### src/rtl/main_ctrl_pkg.sv
// Shared encodings for the multicycle MIPS main control unit: opcodes, ALUop codes,
// FSM states and the datapath control word produced per state.
package main_ctrl_pkg;

  localparam logic [5:0] OP_R    = 6'b000000;
  localparam logic [5:0] OP_LW   = 6'b100011;
  localparam logic [5:0] OP_SW   = 6'b101011;
  localparam logic [5:0] OP_BEQ  = 6'b000100;
  localparam logic [5:0] OP_J    = 6'b000010;
  localparam logic [5:0] OP_ADDI = 6'b001000;

  localparam logic [1:0] ALUOP_ADD   = 2'b00;
  localparam logic [1:0] ALUOP_SUB   = 2'b01;
  localparam logic [1:0] ALUOP_RTYPE = 2'b10;

  typedef enum logic [3:0] {
    S_FETCH  = 4'd0,
    S_DECODE = 4'd1,
    S_MEMADR = 4'd2,
    S_MEMRD  = 4'd3,
    S_MEMWB  = 4'd4,
    S_MEMWR  = 4'd5,
    S_EXEC   = 4'd6,
    S_RWB    = 4'd7,
    S_BRANCH = 4'd8,
    S_JUMP   = 4'd9,
    S_ADDIEX = 4'd10,
    S_ADDIWB = 4'd11
  } state_t;

  typedef struct packed {
    logic       pc_write;
    logic       pc_write_cond;
    logic       iord;
    logic       mem_read;
    logic       mem_write;
    logic       mem_to_reg;
    logic       ir_write;
    logic       reg_dst;
    logic       reg_write;
    logic       alu_src_a;
    logic [1:0] alu_src_b;
    logic [1:0] pc_source;
    logic [1:0] alu_op;
    logic       addi;
    logic       instr_done;
  } ctrl_t;

endpackage

### src/rtl/main_ctrl_outdec.sv
// Combinational state -> control-word decoder (Moore outputs).
// Zero latency; no flow control, unused encodings decode to an all-zero word.
module main_ctrl_outdec
  import main_ctrl_pkg::*;
(
  input  state_t st,
  output ctrl_t  cw
);

  always_comb begin
    cw = '0;
    case (st)
      S_FETCH: begin
        cw.mem_read  = 1'b1;
        cw.ir_write  = 1'b1;
        cw.pc_write  = 1'b1;
        cw.alu_src_b = 2'b01;
        cw.alu_op    = ALUOP_ADD;
      end
      S_DECODE: begin
        cw.alu_src_b = 2'b11;
        cw.alu_op    = ALUOP_ADD;
      end
      S_MEMADR: begin
        cw.alu_src_a = 1'b1;
        cw.alu_src_b = 2'b10;
        cw.alu_op    = ALUOP_ADD;
      end
      S_MEMRD: begin
        cw.mem_read = 1'b1;
        cw.iord     = 1'b1;
      end
      S_MEMWB: begin
        cw.reg_write  = 1'b1;
        cw.mem_to_reg = 1'b1;
        cw.instr_done = 1'b1;
      end
      S_MEMWR: begin
        cw.mem_write  = 1'b1;
        cw.iord       = 1'b1;
        cw.instr_done = 1'b1;
      end
      S_EXEC: begin
        cw.alu_src_a = 1'b1;
        cw.alu_src_b = 2'b00;
        cw.alu_op    = ALUOP_RTYPE;
      end
      S_RWB: begin
        cw.reg_write  = 1'b1;
        cw.reg_dst    = 1'b1;
        cw.instr_done = 1'b1;
      end
      S_BRANCH: begin
        cw.alu_src_a     = 1'b1;
        cw.alu_op        = ALUOP_SUB;
        cw.pc_write_cond = 1'b1;
        cw.pc_source     = 2'b01;
        cw.instr_done    = 1'b1;
      end
      S_JUMP: begin
        cw.pc_write   = 1'b1;
        cw.pc_source  = 2'b10;
        cw.instr_done = 1'b1;
      end
      S_ADDIEX: begin
        cw.alu_src_a = 1'b1;
        cw.alu_src_b = 2'b10;
        cw.alu_op    = ALUOP_ADD;
        cw.addi      = 1'b1;
      end
      S_ADDIWB: begin
        cw.reg_write  = 1'b1;
        cw.instr_done = 1'b1;
      end
      default: cw = '0;
    endcase
  end

endmodule

### src/rtl/main_control_fsm.sv
// Multicycle MIPS main control FSM: one instruction in flight, 2-5 cycles each.
// Outputs decode from the registered state; reset gates all write enables immediately.
module main_control_fsm
  import main_ctrl_pkg::*;
#(
  parameter int STATE_W = 4
) (
  input  logic               clk,
  input  logic               reset,
  input  logic [5:0]         opcode,
  output logic               PCWrite,
  output logic               PCWriteCond,
  output logic               IorD,
  output logic               MemRead,
  output logic               MemWrite,
  output logic               MemtoReg,
  output logic               IRWrite,
  output logic               RegDst,
  output logic               RegWrite,
  output logic               ALUSrcA,
  output logic [1:0]         ALUSrcB,
  output logic [1:0]         PCSource,
  output logic [1:0]         ALUop,
  output logic               addi,
  output logic               instr_done,
  output logic               illegal_op,
  output logic [STATE_W-1:0] state
);

  state_t cur;
  ctrl_t  cw;
  logic   op_legal;

  // The IR holds opcode stable for the whole instruction, so MEMADR re-reads it.
  always_ff @(posedge clk) begin
    if (reset) begin
      cur <= S_FETCH;
    end else begin
      case (cur)
        S_FETCH:  cur <= S_DECODE;
        S_DECODE: begin
          case (opcode)
            OP_LW, OP_SW: cur <= S_MEMADR;
            OP_R:         cur <= S_EXEC;
            OP_BEQ:       cur <= S_BRANCH;
            OP_J:         cur <= S_JUMP;
            OP_ADDI:      cur <= S_ADDIEX;
            default:      cur <= S_FETCH;
          endcase
        end
        S_MEMADR: cur <= (opcode == OP_SW) ? S_MEMWR : S_MEMRD;
        S_MEMRD:  cur <= S_MEMWB;
        S_EXEC:   cur <= S_RWB;
        S_ADDIEX: cur <= S_ADDIWB;
        default:  cur <= S_FETCH;
      endcase
    end
  end

  main_ctrl_outdec u_outdec (
    .st (cur),
    .cw (cw)
  );

  assign op_legal = (opcode == OP_R)   || (opcode == OP_LW) || (opcode == OP_SW) ||
                    (opcode == OP_BEQ) || (opcode == OP_J)  || (opcode == OP_ADDI);

  assign PCWrite     = cw.pc_write      & ~reset;
  assign PCWriteCond = cw.pc_write_cond & ~reset;
  assign MemRead     = cw.mem_read      & ~reset;
  assign MemWrite    = cw.mem_write     & ~reset;
  assign IRWrite     = cw.ir_write      & ~reset;
  assign RegWrite    = cw.reg_write     & ~reset;
  assign instr_done  = cw.instr_done    & ~reset;
  assign illegal_op  = (cur == S_DECODE) & ~op_legal & ~reset;

  assign IorD     = cw.iord;
  assign MemtoReg = cw.mem_to_reg;
  assign RegDst   = cw.reg_dst;
  assign ALUSrcA  = cw.alu_src_a;
  assign ALUSrcB  = cw.alu_src_b;
  assign PCSource = cw.pc_source;
  assign ALUop    = cw.alu_op;
  assign addi     = cw.addi;
  assign state    = STATE_W'(cur);

endmodule

### config.mk
export PLATFORM = asap7
export DESIGN_NAME = main_control_fsm
export DESIGN_NICKNAME = d
export VERILOG_FILES = /design/src/rtl/main_ctrl_pkg.sv /design/src/rtl/main_ctrl_outdec.sv /design/src/rtl/main_control_fsm.sv
export SDC_FILE = /design/constraint.sdc
export NUM_CORES = 1
export LEC_CHECK = 0
export BUFFER_PORTS_ARGS = -buffer_cell BUFx2_ASAP7_75t_R
export CAP_MARGIN = 20
export CORE_MARGIN = 0.5
export CORE_UTILIZATION = 35
export CORNER = BC
export DETAILED_ROUTE_END_ITERATION = 16
export GPL_TIMING_DRIVEN = 0
export PLACE_DENSITY = 0.59
export SYNTH_ARGS = -nofsm -noshare
export SYNTH_HDL_FRONTEND = slang
export SYNTH_HIERARCHICAL = 1
export SYNTH_MINIMUM_KEEP_SIZE = 0
export SYNTH_SLANG_ARGS = --single-unit
### constraint.sdc
# times in ps, capacitances in fF
create_clock -name clk -period 360 [get_ports clk]
set_input_delay 108 -clock clk [delete_from_list [all_inputs] [get_ports clk]]
set_output_delay 108 -clock clk [all_outputs]
set_load 2 [all_outputs]
# == Word level (Yosys, flattened, before mapping) ==
# Cells that the tools add are included.
# W data, S select, Z words.
# totals
output_inout_bits,23
inputBits,8
reg_bits,4
# classes
n_bitwise,11
n_reduce_logical,15
n_mux,18
eq_ne,16
# op_table
op,n
$pmux W4 S6,1
$pmux W4 S5,1
$eq A4 B3 Y1 const B,4
$eq A4 B4 Y1 const B,4
$eq A6 B6 Y1 const B,2
$mux W1,12
$reduce_or A2 Y1,5
$and A1 B1 Y1,9
$eq A4 B2 Y1 const B,2
$pmux W2 S2,2
$eq A6 B2 Y1 const B,1
$eq A6 B3 Y1 const B,1
$eq A6 B4 Y1 const B,1
$logic_not A6 Y1,1
$pmux W2 S3,1
$reduce_or A6 Y1,1
$logic_or A1 B1 Y1,5
$eq A4 B1 Y1 const B,1
$logic_not A4 Y1,1
$reduce_or A4 Y1,1
$mux W3,1
$reduce_or A3 Y1,1
$not A1 Y1,2

# == Longest topological paths before layout ==
# Gate-level depths: netlist (run 1).
# logic_depth
ltp_word,9
mapped_depth,7
ltp_nobuf,5

# == By module ==
# Netlist (run 1), hierarchy kept.
# by_module_without_submodules
module,n_inst,seq_area_each_um2,cells_per_inst,area_per_inst_um2
main_control_fsm,1,1.166,53,5.715
main_ctrl_outdec,1,0.000,38,3.791

# == Worst setup path before layout (run 1) ==
# OpenSTA, ideal clock, no wires.
# synth_timing
path_type,in2out
startpoint,input port opcode[4]
endpoint,output port illegal_op
arrival_ps,182.9
path_slack_ps,69.1
cell_stages,4
required_ps,252.0
path_cell_list,OR4x1 OR3x1 AND3x1 OA21x2
# synth_via
elab_chain_cells,9
# synth_lines
item,line_no,source
start: declaration,main_control_fsm.sv:10,"input logic [5:0] opcode,"
$eq A6 B6 Y1 or $logic_not A6 Y1 (tied branches),main_control_fsm.sv:65,assign op_legal = (opcode == OP_R) || (opcode == OP_LW) || (opcode == OP_SW) ||
$logic_or A1 B1 Y1 (3 in a row),main_control_fsm.sv:65,
$logic_or A1 B1 Y1,main_control_fsm.sv:66,(opcode == OP_BEQ) || (opcode == OP_J) || (opcode == OP_ADDI);
$logic_or A1 B1 Y1 *,main_control_fsm.sv:66,
$not A1 Y1 *,main_control_fsm.sv:75,assign illegal_op = (cur == S_DECODE) & ~op_legal & ~reset;
$and A1 B1 Y1 * (2 in a row),main_control_fsm.sv:75,
end: declaration,main_control_fsm.sv:26,"output logic illegal_op,"
# Every way passes the cells marked *; elsewhere a longest branch is shown, timed or not.

# == Final worst setup path (run 1) ==
# Same ends and word-level chain as after synthesis.

==> results of run 1 <==
==> worst max path at each step <==
stage,start,end,slack (ps),cells after the start
final,opcode[4],illegal_op,36,6
after global routing,opcode[4],illegal_op,33,6
after CTS,opcode[4],illegal_op,35,6
after detailed placement,opcode[4],illegal_op,35,6
after global placement,opcode[4],illegal_op,35,6
after floorplan,opcode[4],illegal_op,69,4
==> power by group <==
| part | internal (mW) | switching [mW] |
|---|---|---|
| Sequential | 0.0175 | 0.000920 |
| Clock | 0.0110 | 0.00652 |
| Combinational | 0.0134 | 0.0125 |
| Total | 0.0418 | 0.0200 |
==> layout make-up <==
class,count,area (um^2),share of cell area
buffer,7,0.802,0.0616
clock buffer,3,0.219,0.0168
inverter,15,0.846,0.0649
multi-input combinational,65,6.69,0.514
sequential,4,1.17,0.0896
tap,38,1.11,0.0851
timing repair buffer,30,2.19,0.168
==> placed cells by master (no fill, tap or decap), drive strengths merged, types with 3 or more instances in the layout <==
cell	synthesis	final
BUF	7	40
INV	15	15
AND2	12	12
AND3	12	12
OR3	7	7
OA21	5	5
DFFHQN	4	4
NOR2	4	4
AND4	4	4
AO21	3	3
AND5	3	3
OR4	3	3
NAND2	3	3
==> cell families (layout without fill, tap and decap cells) <==
family	Yosys count	count (layout)	share of synthesized area
XOR/XNOR	3	3	0.0537
flip-flops	4	4	0.123
adder cells (fa/ha/maj)	1	1	0.0138
buffers and inverters	22	55	0.173
AND/OR/NAND/NOR	48	48	0.494
AO/OA/AOI/OAI	13	13	0.143
==> worst register-to-register path, stage delays in order (launching register included) <==
cell and delay [ps]:
DFFHQNx1_ASAP7_75t_R 47, INVx1_ASAP7_75t_R 36, OR4x1_ASAP7_75t_R 37, AOI21x1_ASAP7_75t_R 10, OR3x2_ASAP7_75t_R 13
==> per-layer routing <==
metal	wire, um	global-route usage	part of all wire
M7	0	0	0
M5	8	0.0217	0.043
M3	87	0.120	0.47
M6	0	0	0
M2	74	0.155	0.40
M4	14	0.0246	0.076
==> through the flow <==
step | cell area [um^2] | cells
after floorplan | 9.51 | 91
after global placement | 12.8 | 159
after detailed placement | 12.8 | 159
after CTS | 13.0 | 162
after global routing | 13.0 | 162
final | 13.0 | 162
==> impl_metrics.toml, run 1 <==
[run_status]
result_of_the_run = "complete, no violations"

[cells_and_area]
inserted_diodes = 0
layout-drive-gt1-share = 0.581
area_growth_pct = 37.0
final_nets = 134
number_of_flip_flops_in_the_largest_register = 4
final.fill_count = 167
finalCoreUtilization = 0.495

[clock_tree]
cts-resized-gates = 0
cts_hold_buf = 0
cts_root_buf = "BUFx2_ASAP7_75t_R"
cts_tree = "done"
buffer_levels_on_the_longest_clock_path = 2
postCtsSetupRepairBufs = 0
clk_pin_slew_ps = 7
clock_tree.htree_level_count = 1
skew_pair_late_insertion_delay_ps = 25
clkSinkCount = 4
cts_made_buffers = 3

[min_path]
hold_path_depth = 2
hold_sp = "state[1]"
min_to = "state[2]"
hold_path_class = "reg -> reg"

[logic_synthesis]
synth_ff_type = "DFFHQNx1_ASAP7_75t_R"
total_of_flip_flops_plus_latches_after_synthesis = 4
synth.top_cells.by_count = "AND2x2_ASAP7_75t_R (10), AND3x1_ASAP7_75t_R (10), INVx1_ASAP7_75t_R (10)"
synth_sequential_area_ratio = 0.123
synth.net_count = 99
netlist.area_leader.share = 0.123
ys_warn_count = 33
synth_largest_area_cell = "DFFHQNx1_ASAP7_75t_R"
syn_area_um2 = 9.51
syn_area_per_cell_um2 = 0.104
netlist_top_cells_area = "DFFHQNx1_ASAP7_75t_R (12%), AND2x2_ASAP7_75t_R (9.2%), AND3x1_ASAP7_75t_R (9.2%)"
ys_types = 31
synthArstFlopShare = 0
synthCells = 91

[timing]
finalHoldWorstSlack_ps = 52.2
fin_skew_ps = 0.924
grt_setup_unrepaired = "no"
setup_violations = 0
final.setup.tns_ps = 0
tightest_slew_ps = 69.6
worst_path_setup_slack_after_routing_ps = 36.1
layout_min_cycle_time_ps = 324
slew_viol_final = 0
fmax_ghz = 3.09
final-hold-violation-count = 0
finalCritPeriodShare = 0.900
maxSlewHeadroom = 0.782

[grt]
grt_pass1_wl_um = 315
track_usage = 0.0655
grt_start_max_net_pins = 11
number_of_global_route_vias_before_repair = 781
grt_remaining_overflow = 0

[floorplanning]
floorplan.core_area_um2 = 26.3
die_area_um2 = 38.6
die_height_um = 6.21
initial_utilization = 0.361
core.rowCount = 19
floorplan.io_pins = 31
die_width_um = 6.21

[worst_setup_path]
crit_path_end_kind = "output pin"
startpoint_type = "input port"
timing.critical_path.arrival_ps = 216
critPathMostFrequentCell = "BUFx2_ASAP7_75t_R"
worst_path_largest_cell_delay_ps = 27
cp.buffers_inverters = 2
critical_path.top_delay_family = "simple AND/OR/NAND/NOR gates"
worst_r2r_path_depth = 4
path_class = "in -> out"
timing.critical_path.required_ps = 252
reg2reg_from = "state[3]"
crit_path_max_fo = 3
regToRegEndpoint = "state[1]"
crit_chain = "BUFx2 -> OR4x1 -> OR3x1 -> AND3x1 -> OA21x2 -> BUFx2"
r2r_slack_ps = 207
crit_path_top_delay_cell = "OR4x1_ASAP7_75t_R"

[routing]
drt-total-wl_um = 185
dr.first_iter.drc_count = 21
via_count = 875
routed_via_density = 5.40
drc = 0
routedWlPerCell_um = 1.14
detailedRoute.firstPassIterationCount = 2
detail-route-antenna-nets = 0

[placed_design]
globalplace.congestion = 0.492
hpwlAfterDp_um = 157
dp_slack_ps = 35.5
port_buffers = 30

[power]
power_density_cells_mw_per_mm2 = 4750
leakage_component_of_the_power_nw = 10.0
vdd_drop_max_v = 0.00358
post-layout-total-power_mw = 0.0618

[job]
cap_violations = 0
Note: power is estimated with default switching activity, not from simulation.
==> inputs of run 2 (changes only) <==
--- a/config.mk
+++ b/config.mk
@@ -5,14 +5,15 @@
 export SDC_FILE = /design/constraint.sdc
 export NUM_CORES = 1
 export LEC_CHECK = 0
+export ABC_AREA = 1
 export BUFFER_PORTS_ARGS = -buffer_cell BUFx2_ASAP7_75t_R
 export CAP_MARGIN = 20
 export CORE_MARGIN = 0.5
-export CORE_UTILIZATION = 35
+export CORE_UTILIZATION = 50
 export CORNER = BC
 export DETAILED_ROUTE_END_ITERATION = 16
 export GPL_TIMING_DRIVEN = 0
-export PLACE_DENSITY = 0.59
+export PLACE_DENSITY = 0.77
 export SYNTH_ARGS = -nofsm -noshare
 export SYNTH_HDL_FRONTEND = slang
 export SYNTH_HIERARCHICAL = 1
==> run 2 against run 1 <==
Effect of this change: non-clock buffer count down 3; clock skew up 0.29 ps; flip-flop and latch count unchanged; combinational power up 8.5%; global-route usage up 0.93 points; largest power group unchanged; routed wire length down 11%; synthesized area up 15%; setup slack better by 10 ps; largest cell class unchanged; register-to-register slack better by 7 ps.
==> impl_metrics.toml, run 2 <==
[worst_setup_path]
crit_path_max_fo = 5
crit_path_top_delay_cell = "NAND2x1_ASAP7_75t_R"
regToRegEndpoint = "state[3]"
r2r_slack_ps = 214
worst_path_largest_cell_delay_ps = 26
timing.critical_path.arrival_ps = 206
path_class = "in -> out"
reg2reg_from = "state[0]"
timing.critical_path.required_ps = 252
critical_path.top_delay_family = "simple AND/OR/NAND/NOR gates"
worst_r2r_path_depth = 3
cp.buffers_inverters = 2
critPathMostFrequentCell = "BUFx2_ASAP7_75t_R"
crit_chain = "BUFx2 -> NOR2x1 -> NAND2x1 -> OAI22x1 -> NOR3x1 -> BUFx2"
startpoint_type = "input port"
crit_path_end_kind = "output pin"

[logic_synthesis]
netlist_top_cells_area = "NOR2x1_ASAP7_75t_R (14%), DFFHQNx1_ASAP7_75t_R (11%), AOI21x1_ASAP7_75t_R (9.6%)"
synth_largest_area_cell = "NOR2x1_ASAP7_75t_R"
synthCells = 102
total_of_flip_flops_plus_latches_after_synthesis = 4
yosysMostFrequentCell = "NOR2x1_ASAP7_75t_R"
syn_area_um2 = 11.0
synth_ff_type = "DFFHQNx1_ASAP7_75t_R"
synthArstFlopShare = 0
syn_area_per_cell_um2 = 0.107
synth.net_count = 110
ys_types = 22
netlist.area_leader.share = 0.136
synth.top_cells.by_count = "NOR2x1_ASAP7_75t_R (17), AND2x2_ASAP7_75t_R (11), NAND2x1_ASAP7_75t_R (11)"
ys_warn_count = 33
synth_sequential_area_ratio = 0.106

[cells_and_area]
layout-drive-gt1-share = 0.489
number_of_flip_flops_in_the_largest_register = 4
layout.cells.most_common_list = "BUFx2_ASAP7_75t_R (35), NOR2x1_ASAP7_75t_R (17), AND2x2_ASAP7_75t_R (11), NAND2x1_ASAP7_75t_R (11), INVx1_ASAP7_75t_R (10)"
commonest_non_fill_non_tap_cell_in_the_layout = "BUFx2_ASAP7_75t_R"
design_area_um2 = 14.4
inserted_diodes = 0
area_growth_pct = 31.0
final_nets = 145

[timing]
fin_skew_ps = 1.22
slew_viol_final = 0
layout_min_cycle_time_ps = 314
final-hold-violation-count = 0
fmax_ghz = 3.19
finalCritPeriodShare = 0.871
worst_path_setup_slack_after_routing_ps = 46.3
maxSlewHeadroom = 0.809
setup_violations = 0
final.setup.tns_ps = 0
grt_setup_unrepaired = "no"
finalHoldWorstSlack_ps = 57.8
tightest_slew_ps = 61.1

[placed_design]
globalplace.congestion = 0.505
port_buffers = 30
placed_area_um2 = 14.1
hpwlAfterDp_um = 155
dp_slack_ps = 46.1

[job]
cap_violations = 0

[grt]
grt_remaining_overflow = 0
grt_pass1_wl_um = 293
track_usage = 0.0749
grt_start_max_net_pins = 10
number_of_global_route_vias_before_repair = 773

[routing]
drc = 0
routedWlPerCell_um = 0.970
via_count = 808
dr.first_iter.drc_count = 15
routed_via_density = 4.78
m3WireLength_um = 89
wl_m4_um = 13
detailedRoute.firstPassIterationCount = 2
routedLengthm2_um = 53
drt-total-wl_um = 164
detail-route-antenna-nets = 0

[power]
vdd_drop_max_v = 0.00261
power_density_cells_mw_per_mm2 = 4500
leakage_component_of_the_power_nw = 9.42

[clock_tree]
cts_hold_buf = 0
clkSinkCount = 4
cts-resized-gates = 0
clk_pin_slew_ps = 7
buffer_levels_on_the_longest_clock_path = 2
cts_root_buf = "BUFx2_ASAP7_75t_R"
skew_pair_late_insertion_delay_ps = 26
cts_tree = "done"
postCtsSetupRepairBufs = 0
cts_made_buffers = 3
clock_tree.htree_level_count = 1

[floorplanning]
die_width_um = 5.68
die_height_um = 5.68
floorplan.core_area_um2 = 21.1
core.rowCount = 17
floorplan.io_pins = 31
die_area_um2 = 32.3
initial_utilization = 0.520

[min_path]
hold_path_depth = 2
hold_sp = "state[0]"
hold_path_class = "reg -> reg"
min_to = "state[0]"

[run_status]
result_of_the_run = "complete, no violations"
run 2: changes by cell type after synthesis, sizes merged, moves of 5 or more:
cell / previous run / this run
OA21: 5 / 0
NOR2: 4 / 19
AOI21: 2 / 9
OR3: 7 / 0
AND3: 12 / 1
OAI21: 1 / 9
NAND2: 3 / 17
run 2: logic make-up (layout without fill, tap and decap cells):
family,count (synthesis),in the layout,share of synthesized area
simple gates,54,54,0.509
buf+inv,22,55,0.133
compound gates,20,20,0.221
flops,4,4,0.106
xor+xnor,2,2,0.0306
run 2: through the flow:
step           cells   util  total power, mW
2_1_floorplan    102      -           0.0401
3_3_place_gp     166  0.671           0.0473
3_5_place_dp     166  0.671           0.0475
4_1_cts          169  0.682           0.0651
5_1_grt          169  0.682           0.0672
6_report         169  0.682           0.0647
run 2: worst max-delay path by stage:
| stage | start | endpoint | slack (ps) | cells past startpoint |
|---|---|---|---|---|
| detailed placement | opcode[0] | illegal_op | 46 | 6 |
| global route | state[0] | PCWriteCond | 40 | 6 |
| global placement | opcode[0] | illegal_op | 46 | 6 |
| floorplan | opcode[0] | illegal_op | 81 | 4 |
| finish | opcode[0] | illegal_op | 46 | 6 |
| CTS | opcode[0] | illegal_op | 46 | 6 |
run 2: tightest hold or removal path, cell delays in order, from the launching register on:
cell                  delay, ps
DFFHQNx1_ASAP7_75t_R         46
OAI21x1_ASAP7_75t_R          15
AOI21x1_ASAP7_75t_R           6
run 2: cell type report:
cell class / count / area (um^2)
repair buffers: 30 / 2.19
well taps: 34 / 0.991
flip-flops and latches: 4 / 1.17
fillers: 159 / 6.71
inverters: 18 / 1.02
clock buffers: 3 / 0.219
multi-input cells: 76 / 8.34
plain buffers: 4 / 0.437
run 2: metal layers:
layer / part of all wire / up-vias / GRT usage
M5: 0.043 / 0 / 0.0267
M6: 0 / 0 / 0
M7: 0 / - / 0
M1: - / 379 / -
M4: 0.079 / 16 / 0.0274
M2: 0.32 / 377 / 0.138
M3: 0.54 / 36 / 0.169
run 2: power by group:
part           internal, mW  switching, mW  total (mW)  leakage [nW]
combinational        0.0109         0.0173      0.0282          8.64
sequential           0.0176        0.00109      0.0187         0.652
clock                0.0110        0.00682      0.0178         0.130
total                0.0395         0.0252      0.0647          9.42
==> inputs of run 3 (changes only) <==
--- a/config.mk
+++ b/config.mk
@@ -8,12 +8,14 @@
 export ABC_AREA = 1
 export BUFFER_PORTS_ARGS = -buffer_cell BUFx2_ASAP7_75t_R
 export CAP_MARGIN = 20
+export CELL_PAD_IN_SITES_DETAIL_PLACEMENT = 0
+export CELL_PAD_IN_SITES_GLOBAL_PLACEMENT = 1
 export CORE_MARGIN = 0.5
-export CORE_UTILIZATION = 50
+export CORE_UTILIZATION = 40
 export CORNER = BC
 export DETAILED_ROUTE_END_ITERATION = 16
 export GPL_TIMING_DRIVEN = 0
-export PLACE_DENSITY = 0.77
+export PLACE_DENSITY = 0.83
 export SYNTH_ARGS = -nofsm -noshare
 export SYNTH_HDL_FRONTEND = slang
 export SYNTH_HIERARCHICAL = 1
==> constraint.sdc (replaced) <==
# times in ps, capacitances in fF
create_clock -name clk -period 360 [get_ports clk]
set_input_delay 108 -clock clk [delete_from_list [all_inputs] [get_ports clk]]
set_output_delay 108 -clock clk [all_outputs]
set_load 1 [all_outputs]
==> run 3 against run 2 <==
Effect of this change: combinational power shrank 4%; critical path depth is the same; die area grew 20%; highest routed layer unchanged; setup slack gained 1.7 ps; final cell count grew 2.4%; critical endpoint unchanged; clock skew shrank 0.27 ps.
==> impl_metrics.toml, run 3 (same netlist as run 2, synthesis figures left out) <==
[run_status]
result_of_the_run = "complete, no violations"

[job]
cap_violations = 0

[power]
leakage_component_of_the_power_nw = 9.42
power_density_cells_mw_per_mm2 = 4370
vdd_drop_max_v = 0.00173
post-layout-total-power_mw = 0.0632

[clock_tree]
clkSinkCount = 4
clock_tree.htree_level_count = 1
cts_made_buffers = 3
buffer_levels_on_the_longest_clock_path = 2
clk_pin_slew_ps = 7
cts_tree = "done"
cts_hold_buf = 0
skew_pair_late_insertion_delay_ps = 25
cts-resized-gates = 0
cts_root_buf = "BUFx2_ASAP7_75t_R"
postCtsSetupRepairBufs = 0

[cells_and_area]
finalCoreUtilization = 0.544
commonest_non_fill_non_tap_cell_in_the_layout = "BUFx2_ASAP7_75t_R"
layout.cells.most_common_list = "BUFx2_ASAP7_75t_R (35), NOR2x1_ASAP7_75t_R (17), AND2x2_ASAP7_75t_R (11), NAND2x1_ASAP7_75t_R (11), INVx1_ASAP7_75t_R (10)"
layout-drive-gt1-share = 0.489
area_growth_pct = 32.0
final.fill_count = 169
final_nets = 145
number_of_flip_flops_in_the_largest_register = 4
design_area_um2 = 14.5
inserted_diodes = 0

[timing]
finalCritPeriodShare = 0.867
maxSlewHeadroom = 0.807
fmax_ghz = 3.21
tightest_slew_ps = 61.8
final.setup.tns_ps = 0
slew_viol_final = 0
fin_skew_ps = 0.953
setup_violations = 0
final-hold-violation-count = 0
grt_setup_unrepaired = "no"
finalHoldWorstSlack_ps = 58.0
layout_min_cycle_time_ps = 312

[placed_design]
globalplace.congestion = 0.472
port_buffers = 30
placed_area_um2 = 14.3
hpwlAfterDp_um = 155

[grt]
grt_start_max_net_pins = 10
grt_pass1_wl_um = 293
grt_remaining_overflow = 0
number_of_global_route_vias_before_repair = 822
track_usage = 0.0584

[worst_setup_path]
critPathMostFrequentCell = "BUFx2_ASAP7_75t_R"
timing.critical_path.arrival_ps = 204
crit_chain = "BUFx2 -> NOR2x1 -> NAND2x1 -> OAI22x1 -> NOR3x1 -> BUFx2"
crit_path_max_fo = 5
critical_path.top_delay_family = "simple AND/OR/NAND/NOR gates"
timing.critical_path.required_ps = 252
cp.buffers_inverters = 2
startpoint_type = "input port"
crit_path_top_delay_cell = "NAND2x1_ASAP7_75t_R"
crit_path_end_kind = "output pin"
path_class = "in -> out"
worst_path_largest_cell_delay_ps = 26

[routing]
drc = 0
via_count = 828
dr.first_iter.drc_count = 7
detailedRoute.firstPassIterationCount = 2
routed_via_density = 4.79
detail-route-antenna-nets = 0
drt-total-wl_um = 162
routedWlPerCell_um = 0.936

[floorplanning]
floorplan.core_area_um2 = 26.6
floorplan.io_pins = 31
die_area_um2 = 38.9
die_width_um = 6.24
core.rowCount = 19
die_height_um = 6.24
initial_utilization = 0.412

[min_path]
hold_path_class = "reg -> reg"
## run 3: cell counts in the layout (fill, tap and decap cells not counted)
No cell type changed its count.
## run 3: worst paths after layout
kind / cells after the start / slack (ps) / startpoint / to
worst max register to register: 3 / 213 / state[0] / state[3]
worst min-delay path: 2 / 58 / state[3] / state[3]
worst max-delay path: 6 / 48 / opcode[0] / illegal_op
worst min register to register: 2 / 58 / state[3] / state[3]
## run 3: metrics by stage
step / setup slack [ps] / std cells
after floorplan: 84.1 / 102
after global placement: 47.6 / 170
after detailed placement: 47.4 / 170
after CTS: 47.0 / 173
after global routing: 40.7 / 173
final: 48.0 / 173
## run 3: layer usage
metal / share of wire / vias to the layer above / wire length [um] / track usage
M7: 0 / - / 0 / 0
M1: - / 378 / - / -
M5: 0.037 / 0 / 6 / 0.0131
M4: 0.074 / 16 / 12 / 0.0105
M3: 0.54 / 35 / 87 / 0.140
M6: 0 / 0 / 0 / 0
M2: 0.34 / 399 / 55 / 0.115
## run 3: area by class of cell
class                           instances  area, um^2  share of cell area
Buffer                                  4       0.437              0.0302
Tap cell                               38        1.11              0.0765
Multi-Input combinational cell         76        8.34               0.576
Sequential cell                         4        1.17              0.0806
Timing Repair Buffer                   30        2.19               0.151
Clock buffer                            3       0.219              0.0151
Inverter                               18        1.02              0.0705
## run 3: power breakdown
| group | leakage [nW] | switching (mW) | internal (mW) |
|---|---|---|---|
| Combinational | 8.64 | 0.0163 | 0.0109 |
| Clock | 0.130 | 0.00638 | 0.0110 |
| Sequential | 0.652 | 0.00110 | 0.0176 |
## run 3: tightest hold or removal path: stages, from the launching register on
cell	delay, ps
DFFHQNx1_ASAP7_75t_R	44
OR4x2_ASAP7_75t_R	18
AOI21x1_ASAP7_75t_R	6
